===== config.mk =====
export PLATFORM = ihp-sg13g2
export DESIGN_NAME = lsu_mem_ctrl_flat
export DESIGN_NICKNAME = d
export VERILOG_FILES = /design/src/rtl/lsu_pkg.sv /design/src/rtl/lsu_mem_ctrl_if.sv /design/src/rtl/lsu_load_extend.sv /design/src/rtl/lsu_mem_ctrl.sv /design/src/flat_wrapper.sv
export SDC_FILE = /design/constraint.sdc
export NUM_CORES = 1
export LEC_CHECK = 0
export BUFFER_PORTS_ARGS = -buffer_cell sg13g2_buf_4
export CAP_MARGIN = 5
export CELL_PAD_IN_SITES_DETAIL_PLACEMENT = 2
export CELL_PAD_IN_SITES_GLOBAL_PLACEMENT = 2
export CORE_MARGIN = 24
export CORE_UTILIZATION = 30
export CTS_CLUSTER_DIAMETER = 80
export CTS_CLUSTER_SIZE = 7
export DETAILED_ROUTE_END_ITERATION = 12
export GPL_TIMING_DRIVEN = 0
export PLACE_DENSITY_LB_ADDON = 0.05
export SYNTH_ARGS = -nofsm -noshare
export SYNTH_HDL_FRONTEND = slang
export SYNTH_HIERARCHICAL = 1
export SYNTH_SLANG_ARGS = --single-unit
export TNS_END_PERCENT = 100

===== constraint.sdc =====
create_clock -name Clk -period 2.45 [get_ports Clk]
set_input_delay 0.1225 -clock Clk [delete_from_list [all_inputs] [get_ports Clk]]
set_output_delay 0.1225 -clock Clk [all_outputs]
set_load 0.02 [all_outputs]

===== src/rtl/lsu_pkg.sv =====
// Shared types and constants for the load/store controller: access sizes,
// controller states and the per-size byte write enables.
package lsu_pkg;

    typedef enum logic [2:0] {
        SIZE_B  = 3'b000,
        SIZE_H  = 3'b001,
        SIZE_W  = 3'b010,
        SIZE_BU = 3'b100,
        SIZE_HU = 3'b101
    } lsu_size_e;

    typedef enum logic [1:0] {
        IDLE,
        RD_WAIT,
        RESP
    } lsu_state_e;

    localparam logic [3:0] WR_B = 4'b0001;
    localparam logic [3:0] WR_H = 4'b0011;
    localparam logic [3:0] WR_W = 4'b1111;

    // Unused funct3 codes (011, 110, 111) fall back to a full word access.
    function automatic lsu_size_e decode_size(input logic [2:0] funct3);
        case (funct3)
            3'b000:  return SIZE_B;
            3'b001:  return SIZE_H;
            3'b100:  return SIZE_BU;
            3'b101:  return SIZE_HU;
            default: return SIZE_W;
        endcase
    endfunction

    function automatic logic [3:0] byte_enables(input lsu_size_e size);
        case (size)
            SIZE_B, SIZE_BU: return WR_B;
            SIZE_H, SIZE_HU: return WR_H;
            default:         return WR_W;
        endcase
    endfunction

endpackage


===== src/rtl/lsu_mem_ctrl_if.sv =====
// Request, response and data-memory signals of the load/store controller.
// The slave modport is the controller; master is the CPU/memory side.
interface lsu_mem_ctrl_if #(
    parameter int ADDR_W = 32
);
    logic              req_valid;
    logic              req_ready;
    logic              req_store;
    logic [2:0]        req_size;
    logic [ADDR_W-1:0] req_addr;
    logic [31:0]       req_wdata;
    logic [4:0]        req_tag;

    logic [ADDR_W-1:0] mem_raddress;
    logic [ADDR_W-1:0] mem_waddress;
    logic [31:0]       mem_datain;
    logic [3:0]        mem_wr;
    logic [31:0]       mem_dataout;

    logic              rsp_valid;
    logic              rsp_ready;
    logic [31:0]       rsp_data;
    logic [4:0]        rsp_tag;
    logic              rsp_fault;

    modport slave (
        input  req_valid, req_store, req_size, req_addr, req_wdata, req_tag,
        input  mem_dataout, rsp_ready,
        output req_ready, mem_raddress, mem_waddress, mem_datain, mem_wr,
        output rsp_valid, rsp_data, rsp_tag, rsp_fault
    );

    modport master (
        output req_valid, req_store, req_size, req_addr, req_wdata, req_tag,
        output mem_dataout, rsp_ready,
        input  req_ready, mem_raddress, mem_waddress, mem_datain, mem_wr,
        input  rsp_valid, rsp_data, rsp_tag, rsp_fault
    );

endinterface


===== src/rtl/lsu_load_extend.sv =====
// Sign/zero extension of raw memory read data according to the access size.
module lsu_load_extend
    import lsu_pkg::*;
(
    input  lsu_size_e   size,
    input  logic [31:0] raw,
    output logic [31:0] data
);

    always_comb begin
        data = raw;
        case (size)
            SIZE_B:  data = {{24{raw[7]}}, raw[7:0]};
            SIZE_BU: data = {24'h000000, raw[7:0]};
            SIZE_H:  data = {{16{raw[15]}}, raw[15:0]};
            SIZE_HU: data = {16'h0000, raw[15:0]};
            default: data = raw;
        endcase
    end

endmodule


===== src/rtl/lsu_mem_ctrl.sv =====
// Load/store controller between the MEM stage and the byte-banked data memory.
// Optional misalignment trapping is enabled with `define LSU_MISALIGN_TRAP_EN.
module lsu_mem_ctrl
    import lsu_pkg::*;
#(
    parameter int MEM_RD_LAT = 1,
    parameter int ADDR_W     = 32
) (
    input  logic           Clk,
    input  logic           Reset_n,
    lsu_mem_ctrl_if.slave  bus
);

    localparam logic [1:0] LAT_INIT = 2'(MEM_RD_LAT - 1);

    lsu_state_e        state, next_state;
    logic [ADDR_W-1:0] addr_q;
    lsu_size_e         size_q;
    logic [4:0]        tag_q;
    logic [1:0]        cnt_q;
    logic [31:0]       data_q;
    logic [31:0]       ext_data;
    lsu_size_e         req_size_dec;
    logic              accept;
    logic              misaligned;

    assign req_size_dec = decode_size(bus.req_size);
    assign accept       = bus.req_valid && bus.req_ready;

`ifdef LSU_MISALIGN_TRAP_EN
    logic fault_q;

    assign misaligned = (((req_size_dec == SIZE_H) || (req_size_dec == SIZE_HU)) && bus.req_addr[0])
                     || ((req_size_dec == SIZE_W) && (bus.req_addr[1:0] != 2'b00));
    assign bus.rsp_fault = fault_q;
`else
    assign misaligned    = 1'b0;
    assign bus.rsp_fault = 1'b0;
`endif

    lsu_load_extend u_load_extend (
        .size (size_q),
        .raw  (bus.mem_dataout),
        .data (ext_data)
    );

    always_ff @(posedge Clk or negedge Reset_n) begin
        if (!Reset_n) begin
            state <= IDLE;
        end else begin
            state <= next_state;
        end
    end

    // Stores and trapped accesses commit in the accept cycle and go straight
    // to RESP; the accept-cycle address is combinational so the write lands
    // on the same edge that the request is taken.
    always_comb begin
        next_state       = state;
        bus.req_ready    = 1'b0;
        bus.mem_wr       = 4'b0000;
        bus.mem_datain   = 32'h0000_0000;
        bus.mem_raddress = addr_q;
        case (state)
            IDLE: begin
                bus.req_ready = 1'b1;
                if (bus.req_valid) begin
                    bus.mem_raddress = bus.req_addr;
                    if (misaligned) begin
                        next_state = RESP;
                    end else if (bus.req_store) begin
                        bus.mem_wr     = byte_enables(req_size_dec);
                        bus.mem_datain = bus.req_wdata;
                        next_state     = RESP;
                    end else begin
                        next_state = RD_WAIT;
                    end
                end
            end
            RD_WAIT: begin
                if (cnt_q == 2'd0) begin
                    next_state = RESP;
                end
            end
            RESP: begin
                if (bus.rsp_ready) begin
                    next_state = IDLE;
                end
            end
            default: next_state = IDLE;
        endcase
    end

    assign bus.mem_waddress = bus.mem_raddress;
    assign bus.rsp_valid    = (state == RESP);
    assign bus.rsp_data     = data_q;
    assign bus.rsp_tag      = tag_q;

    always_ff @(posedge Clk or negedge Reset_n) begin
        if (!Reset_n) begin
            addr_q  <= '0;
            size_q  <= SIZE_W;
            tag_q   <= 5'd0;
            cnt_q   <= 2'd0;
            data_q  <= 32'h0000_0000;
`ifdef LSU_MISALIGN_TRAP_EN
            fault_q <= 1'b0;
`endif
        end else if (accept) begin
            addr_q  <= bus.req_addr;
            size_q  <= req_size_dec;
            tag_q   <= bus.req_tag;
            cnt_q   <= LAT_INIT;
            data_q  <= 32'h0000_0000;
`ifdef LSU_MISALIGN_TRAP_EN
            fault_q <= misaligned;
`endif
        end else if (state == RD_WAIT) begin
            if (cnt_q == 2'd0) begin
                data_q <= ext_data;
            end else begin
                cnt_q <= cnt_q - 2'd1;
            end
        end
    end

endmodule

===== src/flat_wrapper.sv =====
// flat-port wrapper written by rule: the top's interface ports become plain ports
module lsu_mem_ctrl_flat import lsu_pkg::*;
#(
    parameter int MEM_RD_LAT = 1,
    parameter int ADDR_W     = 32
)
  (Clk, Reset_n, bus_req_valid, bus_req_store, bus_req_size, bus_req_addr, bus_req_wdata, bus_req_tag, bus_mem_dataout, bus_rsp_ready, bus_req_ready, bus_mem_raddress, bus_mem_waddress, bus_mem_datain, bus_mem_wr, bus_rsp_valid, bus_rsp_data, bus_rsp_tag, bus_rsp_fault);
  lsu_mem_ctrl_if #(.ADDR_W(ADDR_W)) bus_i ();
  input  logic Clk;
  input  logic Reset_n;
  input wire logic [$bits(bus_i.req_valid)-1:0] bus_req_valid;
  input wire logic [$bits(bus_i.req_store)-1:0] bus_req_store;
  input wire logic [$bits(bus_i.req_size)-1:0] bus_req_size;
  input wire logic [$bits(bus_i.req_addr)-1:0] bus_req_addr;
  input wire logic [$bits(bus_i.req_wdata)-1:0] bus_req_wdata;
  input wire logic [$bits(bus_i.req_tag)-1:0] bus_req_tag;
  input wire logic [$bits(bus_i.mem_dataout)-1:0] bus_mem_dataout;
  input wire logic [$bits(bus_i.rsp_ready)-1:0] bus_rsp_ready;
  output wire logic [$bits(bus_i.req_ready)-1:0] bus_req_ready;
  output wire logic [$bits(bus_i.mem_raddress)-1:0] bus_mem_raddress;
  output wire logic [$bits(bus_i.mem_waddress)-1:0] bus_mem_waddress;
  output wire logic [$bits(bus_i.mem_datain)-1:0] bus_mem_datain;
  output wire logic [$bits(bus_i.mem_wr)-1:0] bus_mem_wr;
  output wire logic [$bits(bus_i.rsp_valid)-1:0] bus_rsp_valid;
  output wire logic [$bits(bus_i.rsp_data)-1:0] bus_rsp_data;
  output wire logic [$bits(bus_i.rsp_tag)-1:0] bus_rsp_tag;
  output wire logic [$bits(bus_i.rsp_fault)-1:0] bus_rsp_fault;
  assign bus_i.req_valid = bus_req_valid;
  assign bus_i.req_store = bus_req_store;
  assign bus_i.req_size = bus_req_size;
  assign bus_i.req_addr = bus_req_addr;
  assign bus_i.req_wdata = bus_req_wdata;
  assign bus_i.req_tag = bus_req_tag;
  assign bus_i.mem_dataout = bus_mem_dataout;
  assign bus_i.rsp_ready = bus_rsp_ready;
  assign bus_req_ready = bus_i.req_ready;
  assign bus_mem_raddress = bus_i.mem_raddress;
  assign bus_mem_waddress = bus_i.mem_waddress;
  assign bus_mem_datain = bus_i.mem_datain;
  assign bus_mem_wr = bus_i.mem_wr;
  assign bus_rsp_valid = bus_i.rsp_valid;
  assign bus_rsp_data = bus_i.rsp_data;
  assign bus_rsp_tag = bus_i.rsp_tag;
  assign bus_rsp_fault = bus_i.rsp_fault;
  lsu_mem_ctrl #(.MEM_RD_LAT(MEM_RD_LAT), .ADDR_W(ADDR_W)) u_core (.Clk(Clk), .Reset_n(Reset_n), .bus(bus_i));
endmodule

======== Word level (Yosys, flattened, before mapping) ========
Index checks and enable logic that the tools add are counted.
Widths: inputs -> output; s select.
word-level totals
  bits of input ports ..................... 109
  output and inout bits ................... 140
  logic and storage cells ................. 58
  register bits after elaboration ......... 76
operators by class
  reductions and logical operators ........ 13
  equality and inequality tests ........... 15
  multiplexer cells ....................... 23
  $add $sub $neg .......................... 1
operators with widths
  cell                 count
  $mux 32              8
  $pmux 32 s4          1
  $eq 3x3->1 const B   6
  $mux 2               7
  $mux 4               3
  $pmux 3 s4           1
  $eq 3x1->1 const B   3
  $logic_not 3->1      3
  $pmux 4 s2           1
  $pmux 2 s3           1
  $logic_not 2->1      2
  $ne 2x1->1 const B   2
  $ne 2x2->1 const B   2
  $reduce_and 2->1     2
  $reduce_bool 2->1    2
  $reduce_or 2->1      2
  $reduce_and 3->1     1
  $eq 2x1->1 const B   1
  $eq 2x2->1 const B   1
  $sub 2x1->2 const B  1
  $logic_and 1x1->1    1
  $mux 1               1

======== Depth between registers and ports, before layout ========
Gate-level depths: netlist of run 1.
  depth in word-level cells ............... 8
  gate-level depth with buffers ........... 7
  mapped depth without buffers ............ 5

======== Cells and area by module ========
Netlist of run 1, hierarchy kept.
modules (own cells, without submodules)
  module           cells an instance  sequential area each (um^2)  instances  area an instance (um^2)
  lsu_mem_ctrl     298                3723.1                       1          6375.8
  lsu_load_extend  56                 0.0                          1          673.1

======== Worst setup path before layout of run 1 ========
OpenSTA, ideal clock, no wires.
  path kind ............................... reg-to-output
  from .................................... reg u_core.state[1]
  to ...................................... out bus_mem_waddress[10]
  path slack .............................. 1.307 ns
  data arrival time ....................... 1.020 ns
  buffers on the path ..................... 2
  stages on the path, launching flop included .. 7
  path through ............................ dfrbpq_1 > or2_1 > inv_1 > nand2_2 > buf_4 > mux2_1 > buf_1
on the way
  cells in the longest elaborated chain, start to end .. 2
RTL lines
  item                    line                text
  from (decl)             lsu_mem_ctrl.sv:16  lsu_state_e state, next_state;
  from (signal assigned)  lsu_mem_ctrl.sv:51  state <= next_state;
  $logic_not 2->1         lsu_mem_ctrl.sv:64  case (state)
  $mux 32                 lsu_mem_ctrl.sv:64
  to (decl)               flat_wrapper.sv:21  output wire logic [$bits(bus_i.mem_waddress)-1:0] bus_mem_waddress;
No other way between the ends.

======== Worst setup path after layout of run 1 ========
  from .................................... reg u_core.state[1]
  to ...................................... out bus_mem_waddress[7]
The elaborated chain is that of the path after synthesis.

==> impl_metrics.toml, run 1 <==
[critical_path]
rrSetupSlack_ps = 1050
worstPathArrival_ps = 1660
critPathMaxStageDelay_ps = 270
crit_path_end_kind = "output pin"
crit_fanout = 8
crit_required_ps = 2330
cp_cell_sequence = "or2_1 > inv_1 > nand2_2 > buf_4 > buf_1 > mux2_1 > buf_1 > buf_4"
worstSetupStartpointType = "flip-flop"
critPathKind = "reg2out"
critPathSlowestCell = "mux2_1"

[finish]
fin_cells = 649
layout.nets = 756
n_fill_cell = 1337
num_antenna_cells = 0
drive_gt1_share_pct = 43.0
post-route-util_pct = 51.2
seq_area_mm2 = 0.00372
multi_input_comb_area_mm2 = 0.00263
area_delta_synth_final_pct = 64.0

[synth]
ys_types = 25
mappedNetlistArea_mm2 = 0.00705
syn_nets = 463
synth.ff_latch_count = 76
yosysSeqAreaShare_pct = 52.8
yosys_warnings = 5
synth_top_area_share_pct = 52.8
syn_inst = 354
synthTopCellsByArea = "dfrbpq_1 53%, mux2_1 12%, a21o_1 8.6%"
avgSynthCellArea_um2 = 19.9
synth.largest_area_cell = "dfrbpq_1"

[routing]
vias = 3478
routed_wl_mm = 24.8
avgViaCountPerCell = 5.36
drtIter0Drc = 111
drc = 0
wl_per_cell_um = 38.2
first_pass_iters = 4
drtAntennaViolNets = 0

[placed_design]
hpwl_mm = 21.3
placed_cells = 627
portBuffers = 240
place_congestion = 0.609
post-place-ws_ps = 968

[sta]
finalHoldViolations = 0
finalCriticalPeriod_ps = 1780
worst_pin_slew_ps = 370
setup_viol = 0
post-route-period-util_pct = 72.8
timing.fmax_mhz = 560
maxSlewHeadroom_pct = 85.2
slew_viol_final = 0
grt_setup_unrepaired = "no"
setup_ws_ps = 666
fin_worst_skew_ps = 3.86
drv_fanout = 1
setup_tns_ps = 0

[die]
io_pins = 249
core_mm2 = 0.0226
start_util_pct = 31.2
die_x_um = 201
die_h_um = 201
die_area_mm2 = 0.0405
num_tap_cells = 0
row_count = 39

[outcome]
status = "finished with violations"
violations = "fanout limit"

[clock_tree]
h-tree-depth = 4
path_clk_slew_ps = 30
clock_latency_ps = 290
clock-sinks = 76
root_buffer = "buf_8"
cts_made_buffers = 17
clock_path_buffers = 2
post_cts_resized = 0
cts_tree = "done"

[global_route]
grt_pass1_wl_mm = 35.6
grt_pass1_vias = 4197
grt-ovfl-total = 0
grt_max_degree = 17
grtUsageTotal_pct = 8.34
antenna_found_initial = 0

[power_and_ir_drop]
leakage_nw = 798
powerDensity_mw_per_mm2 = 592
max-vdd-ir-drop_uv = 9270

[job]
drv_cap = 0

[worst_hold_path]
hold_path.class = "in2reg"
[flip-flops by register name, summed over array words and instances (netlist names)]
register	cells
u_core/size_q	3
u_core/cnt_q	2
u_core/state	2
u_core/bus.rsp_data	32
u_core/bus.rsp_tag	5
u_core/addr_q	32
[routing by layer]
| layer | share of wire [%] | wire length [µm] | vias to the layer above | GRT usage (%) |
|---|---|---|---|---|
| Metal2 | 56 | 13800 | 1647 | 20.9 |
| Metal3 | 44 | 10900 | 19 | 13.3 |
| Metal5 | 0 | 0 | - | 0 |
| Metal1 | - | - | 1812 | - |
| Metal4 | 0.42 | 105 | 0 | 0 |
[cell type report]
type	instances	area share (%)
buffer	65	5.76
multi-input combinational	208	22.8
inverter	4	0.188
tie	1	0.0628
clock buffer	17	6.48
timing repair buffer	274	32.3
clock inverter	4	0.188
sequential	76	32.2
[through the flow]
| stage | cell area, µm² | hold WS (ps) | total power [W] |
|---|---|---|---|
| after floorplan | 7050 | 204 | 0.00397 |
| after global placement | 10500 | 287 | 0.00539 |
| after detailed placement | 10800 | 291 | 0.00551 |
| after CTS | 11600 | 2.93 | 0.00696 |
| after global routing | 11600 | 0.831 | 0.00719 |
| final | 11600 | 19.5 | 0.00684 |
[worst max-delay path: cells and delay by family, from the launching register on]
kind | cells | cell delay, ps
buffers and inverters | 5 | 590
multiplexers | 1 | 270
flip-flops | 1 | 260
AND/OR/NAND/NOR | 2 | 230
[what timing repair did]
action,CTS,global route
hold endpoints to repair,1,0
hold buffers,1,0
setup buffers,0,0
[placed cells by master (no fill, tap or decap), drive strengths merged, types with 5 or more instances in the layout]
cell      n
a21o     48
o21ai     6
nor2b     9
nor2      5
and2     49
dfrbpq   76
and3     32
buf     355
mux2     48
inv       8
[synth_stat cells]
| master | n |
|---|---|
| a221oi_1 | 1 |
| nor2b_1 | 9 |
| nand2_1 | 1 |
| buf_8 | 9 |
| buf_2 | 2 |
| and3_1 | 32 |
| a22oi_1 | 1 |
| or2_1 | 1 |
| and2_1 | 49 |
| nand3b_1 | 1 |
| a21o_1 | 48 |
| nand2_2 | 1 |
| nor3_2 | 1 |
| nor2_2 | 2 |
| inv_1 | 4 |
| dfrbpq_1 | 76 |
| a21oi_1 | 2 |
| nand2b_1 | 2 |
| buf_1 | 48 |
| tielo | 1 |
| buf_4 | 6 |
| nor2_1 | 3 |
| mux2_2 | 1 |
| mux2_1 | 47 |
| o21ai_1 | 6 |
[cells by family after synthesis]
| logic type | count (synthesis) | synth area share, % |
|---|---|---|
| compound gates | 58 | 10.0 |
| buf+inv | 69 | 9.76 |
| flops | 76 | 52.8 |
| simple gates | 102 | 14.9 |
| mux | 48 | 12.4 |
| other cells | 1 | 0.103 |
[power by group]
part           internal, W  switching [W]  total (W)
clock network     0.000981       0.000430    0.00141
logic              0.00152        0.00136    0.00288
registers          0.00241       0.000151    0.00256
[path summary, 6_finish.rpt]
check / startpoint / endpoint / cells past startpoint
min in group asynchronous: Reset_n / u_core/addr_q[4]$_DFFE_PN0P_ / 3
setup reg to reg: u_core/size_q[1]$_DFFE_PN1P_ / u_core/bus.rsp_data[29]$_DFFE_PN0P_ / 9
hold / removal: bus_req_tag[0] / u_core/bus.rsp_tag[0]$_DFFE_PN0P_ / 2
setup / recovery: u_core/state[1]$_DFFE_PN0P_ / bus_mem_waddress[7] / 8
hold reg to reg: u_core/size_q[1]$_DFFE_PN1P_ / u_core/size_q[1]$_DFFE_PN1P_ / 2
max in group asynchronous: Reset_n / u_core/bus.rsp_data[24]$_DFFE_PN0P_ / 4
Power figures use the tool's default switching activity.
==> run 2: changes to the inputs <==
--- a/config.mk
+++ b/config.mk
@@ -10,7 +10,7 @@
 export CELL_PAD_IN_SITES_DETAIL_PLACEMENT = 2
 export CELL_PAD_IN_SITES_GLOBAL_PLACEMENT = 2
 export CORE_MARGIN = 24
-export CORE_UTILIZATION = 30
+export CORE_UTILIZATION = 28
 export CTS_CLUSTER_DIAMETER = 80
 export CTS_CLUSTER_SIZE = 7
 export DETAILED_ROUTE_END_ITERATION = 12
==> constraint.sdc (replaced) <==
create_clock -name Clk -period 1.8 [get_ports Clk]
set_input_delay 0.09 -clock Clk [delete_from_list [all_inputs] [get_ports Clk]]
set_output_delay 0.09 -clock Clk [all_outputs]
set_load 0.02 [all_outputs]
==> impl_metrics.toml, run 2 (synthesis gave the netlist of run 1 again) <==
[die]
die_x_um = 207
die_area_mm2 = 0.0427
die_h_um = 207
core_mm2 = 0.0245
num_tap_cells = 0
io_pins = 249
row_count = 41
start_util_pct = 28.7

[sta]
worst_pin_slew_ps = 352
setup_tns_ps = 0
fin_worst_skew_ps = 3.43
drv_fanout = 1
setup_viol = 0
holdWs_ps = 18.9
timing.fmax_mhz = 607
post-route-period-util_pct = 91.6
slew_viol_final = 0
grt_setup_unrepaired = "no"
finalCriticalPeriod_ps = 1650
maxSlewHeadroom_pct = 86.0
finalHoldViolations = 0

[global_route]
grt_pass1_wl_mm = 35.0
antenna_found_initial = 0
grt_pass1_vias = 4131
grtUsageTotal_pct = 7.75
grt_max_degree = 17
grt-ovfl-total = 0

[finish]
fin_area_mm2 = 0.0118
multi_input_comb_area_mm2 = 0.00263
seq_area_mm2 = 0.00372
n_fill_cell = 1517
layout.nets = 769
final_common_cell = "buf_4"
area_delta_synth_final_pct = 66.9
fin_cells = 662
num_antenna_cells = 0
drive_gt1_share_pct = 42.9
mostFrequentLayoutCells = "246 x buf_4, 79 x buf_1, 76 x dfrbpq_1"

[power_and_ir_drop]
power_frac_comb_pct = 42.2
powerDensity_mw_per_mm2 = 791
leakage_nw = 906
p_seq_share_pct = 37.4
p_clk_share_pct = 20.4
intPower_w = 0.00670
switching_share_pct = 28.1
max-vdd-ir-drop_uv = 13300
p_sw_w = 0.00262

[clock_tree]
h-tree-depth = 4
cts_made_buffers = 17
cts_tree = "done"
clock_latency_ps = 300
clock-sinks = 76
root_buffer = "buf_8"
clock_path_buffers = 2
path_clk_slew_ps = 30

[placed_design]
hpwl_mm = 21.0
portBuffers = 240
placed_cells = 628
placed_cell_area_mm2 = 0.0108
place_congestion = 0.598

[critical_path]
cp_cell_sequence = "or2_1 > inv_1 > nand2_2 > buf_4 > buf_2 > mux2_1 > buf_1 > buf_4"
critPathMaxStageDelay_ps = 260
crit_path_end_kind = "output pin"
crit_required_ps = 1710
crit_fanout = 8
worstPathArrival_ps = 1560
worstSetupStartpointType = "flip-flop"
cp_common_cell = "buf_4"
critPathSlowestCell = "dfrbpq_1"
critPathKind = "reg2out"

[routing]
wl_per_cell_um = 37.3
drc = 0
routed_wl_mm = 24.7
drtIter0Drc = 107
avgViaCountPerCell = 5.35
first_pass_iters = 4
vias = 3543
drtAntennaViolNets = 0

[outcome]
status = "finished with violations"
violations = "fanout limit"

[job]
drv_cap = 0

[worst_hold_path]
hold_path.class = "in2reg"
-- run 2: cell types whose count changed in the layout (fill, tap and decap cells not counted), sizes merged --
cell | previous run | this run
dlygate4sd3 | 1 | 11
buf | 355 | 358
-- run 2: routing by layer --
metal | GRT usage (%) | wire [µm] | share of wire, % | vias up
Metal1 | - | - | - | 1841
Metal2 | 19.6 | 13700 | 55 | 1682
Metal3 | 12.1 | 10800 | 44 | 20
Metal4 | 0 | 220 | 0.89 | 0
Metal5 | 0 | 0 | 0 | -
-- run 2: final timing paths --
check | start | to | slack (ps) | cells after the start
max in group asynchronous | Reset_n | u_core/bus.rsp_tag[2]$_DFFE_PN0P_ | 900 | 5
min in group asynchronous | Reset_n | u_core/size_q[1]$_DFFE_PN1P_ | 310 | 3
setup / recovery | u_core/state[1]$_DFFE_PN0P_ | bus_mem_waddress[11] | 150 | 8
hold / removal | bus_req_addr[27] | u_core/addr_q[27]$_DFFE_PN0P_ | 20 | 2
setup reg to reg | u_core/size_q[1]$_DFFE_PN1P_ | u_core/bus.rsp_data[29]$_DFFE_PN0P_ | 340 | 9
hold reg to reg | u_core/size_q[1]$_DFFE_PN1P_ | u_core/size_q[1]$_DFFE_PN1P_ | 300 | 2
-- run 2: timing repair --
action                                  4_1_cts  5_1_grt
setup buffers                                 0        2
hold buffers                                  9        2
endpoints found under the hold margin         9        2
endpoints found under the setup margin        0       33
gates resized for setup                       0        4
-- run 2: worst max-delay path: cells and delay by family (launching register included) --
| kind | cells | cell delay (ps) |
|---|---|---|
| buffers and inverters | 5 | 530 |
| DFF | 1 | 260 |
| muxes | 1 | 230 |
| and+or+nand+nor | 2 | 240 |
-- run 2: final cells by class --
type | instances | area share (%)
plain buffers | 65 | 5.66
clock buffers | 17 | 6.37
clock inverters | 4 | 0.185
inverters | 4 | 0.185
multi-input cells | 208 | 22.4
flip-flops and latches | 76 | 31.6
tie cells | 1 | 0.0617
repair buffers | 287 | 33.5
-- run 2: power by group through the flow --
stage / sequential, W / combinational [W] / clock [W]
floorplan: 0.00361 / 0.00180 / 0
global placement: 0.00349 / 0.00384 / 0
detailed placement: 0.00351 / 0.00397 / 0
CTS: 0.00350 / 0.00400 / 0.00194
global route: 0.00354 / 0.00422 / 0.00201
finish: 0.00348 / 0.00393 / 0.00190
-- run 2: per-stage QoR --
| step | util [%] | worst slack (ps) | power [W] |
|---|---|---|---|
| 6_report | 47.9 | 152 | 0.00931 |
| 2_1_floorplan | - | 690 | 0.00541 |
| 3_5_place_dp | 43.9 | 359 | 0.00748 |
| 4_1_cts | 47.6 | 26.5 | 0.00944 |
| 5_1_grt | 47.9 | 9.84 | 0.00977 |
| 3_3_place_gp | 42.9 | 615 | 0.00734 |
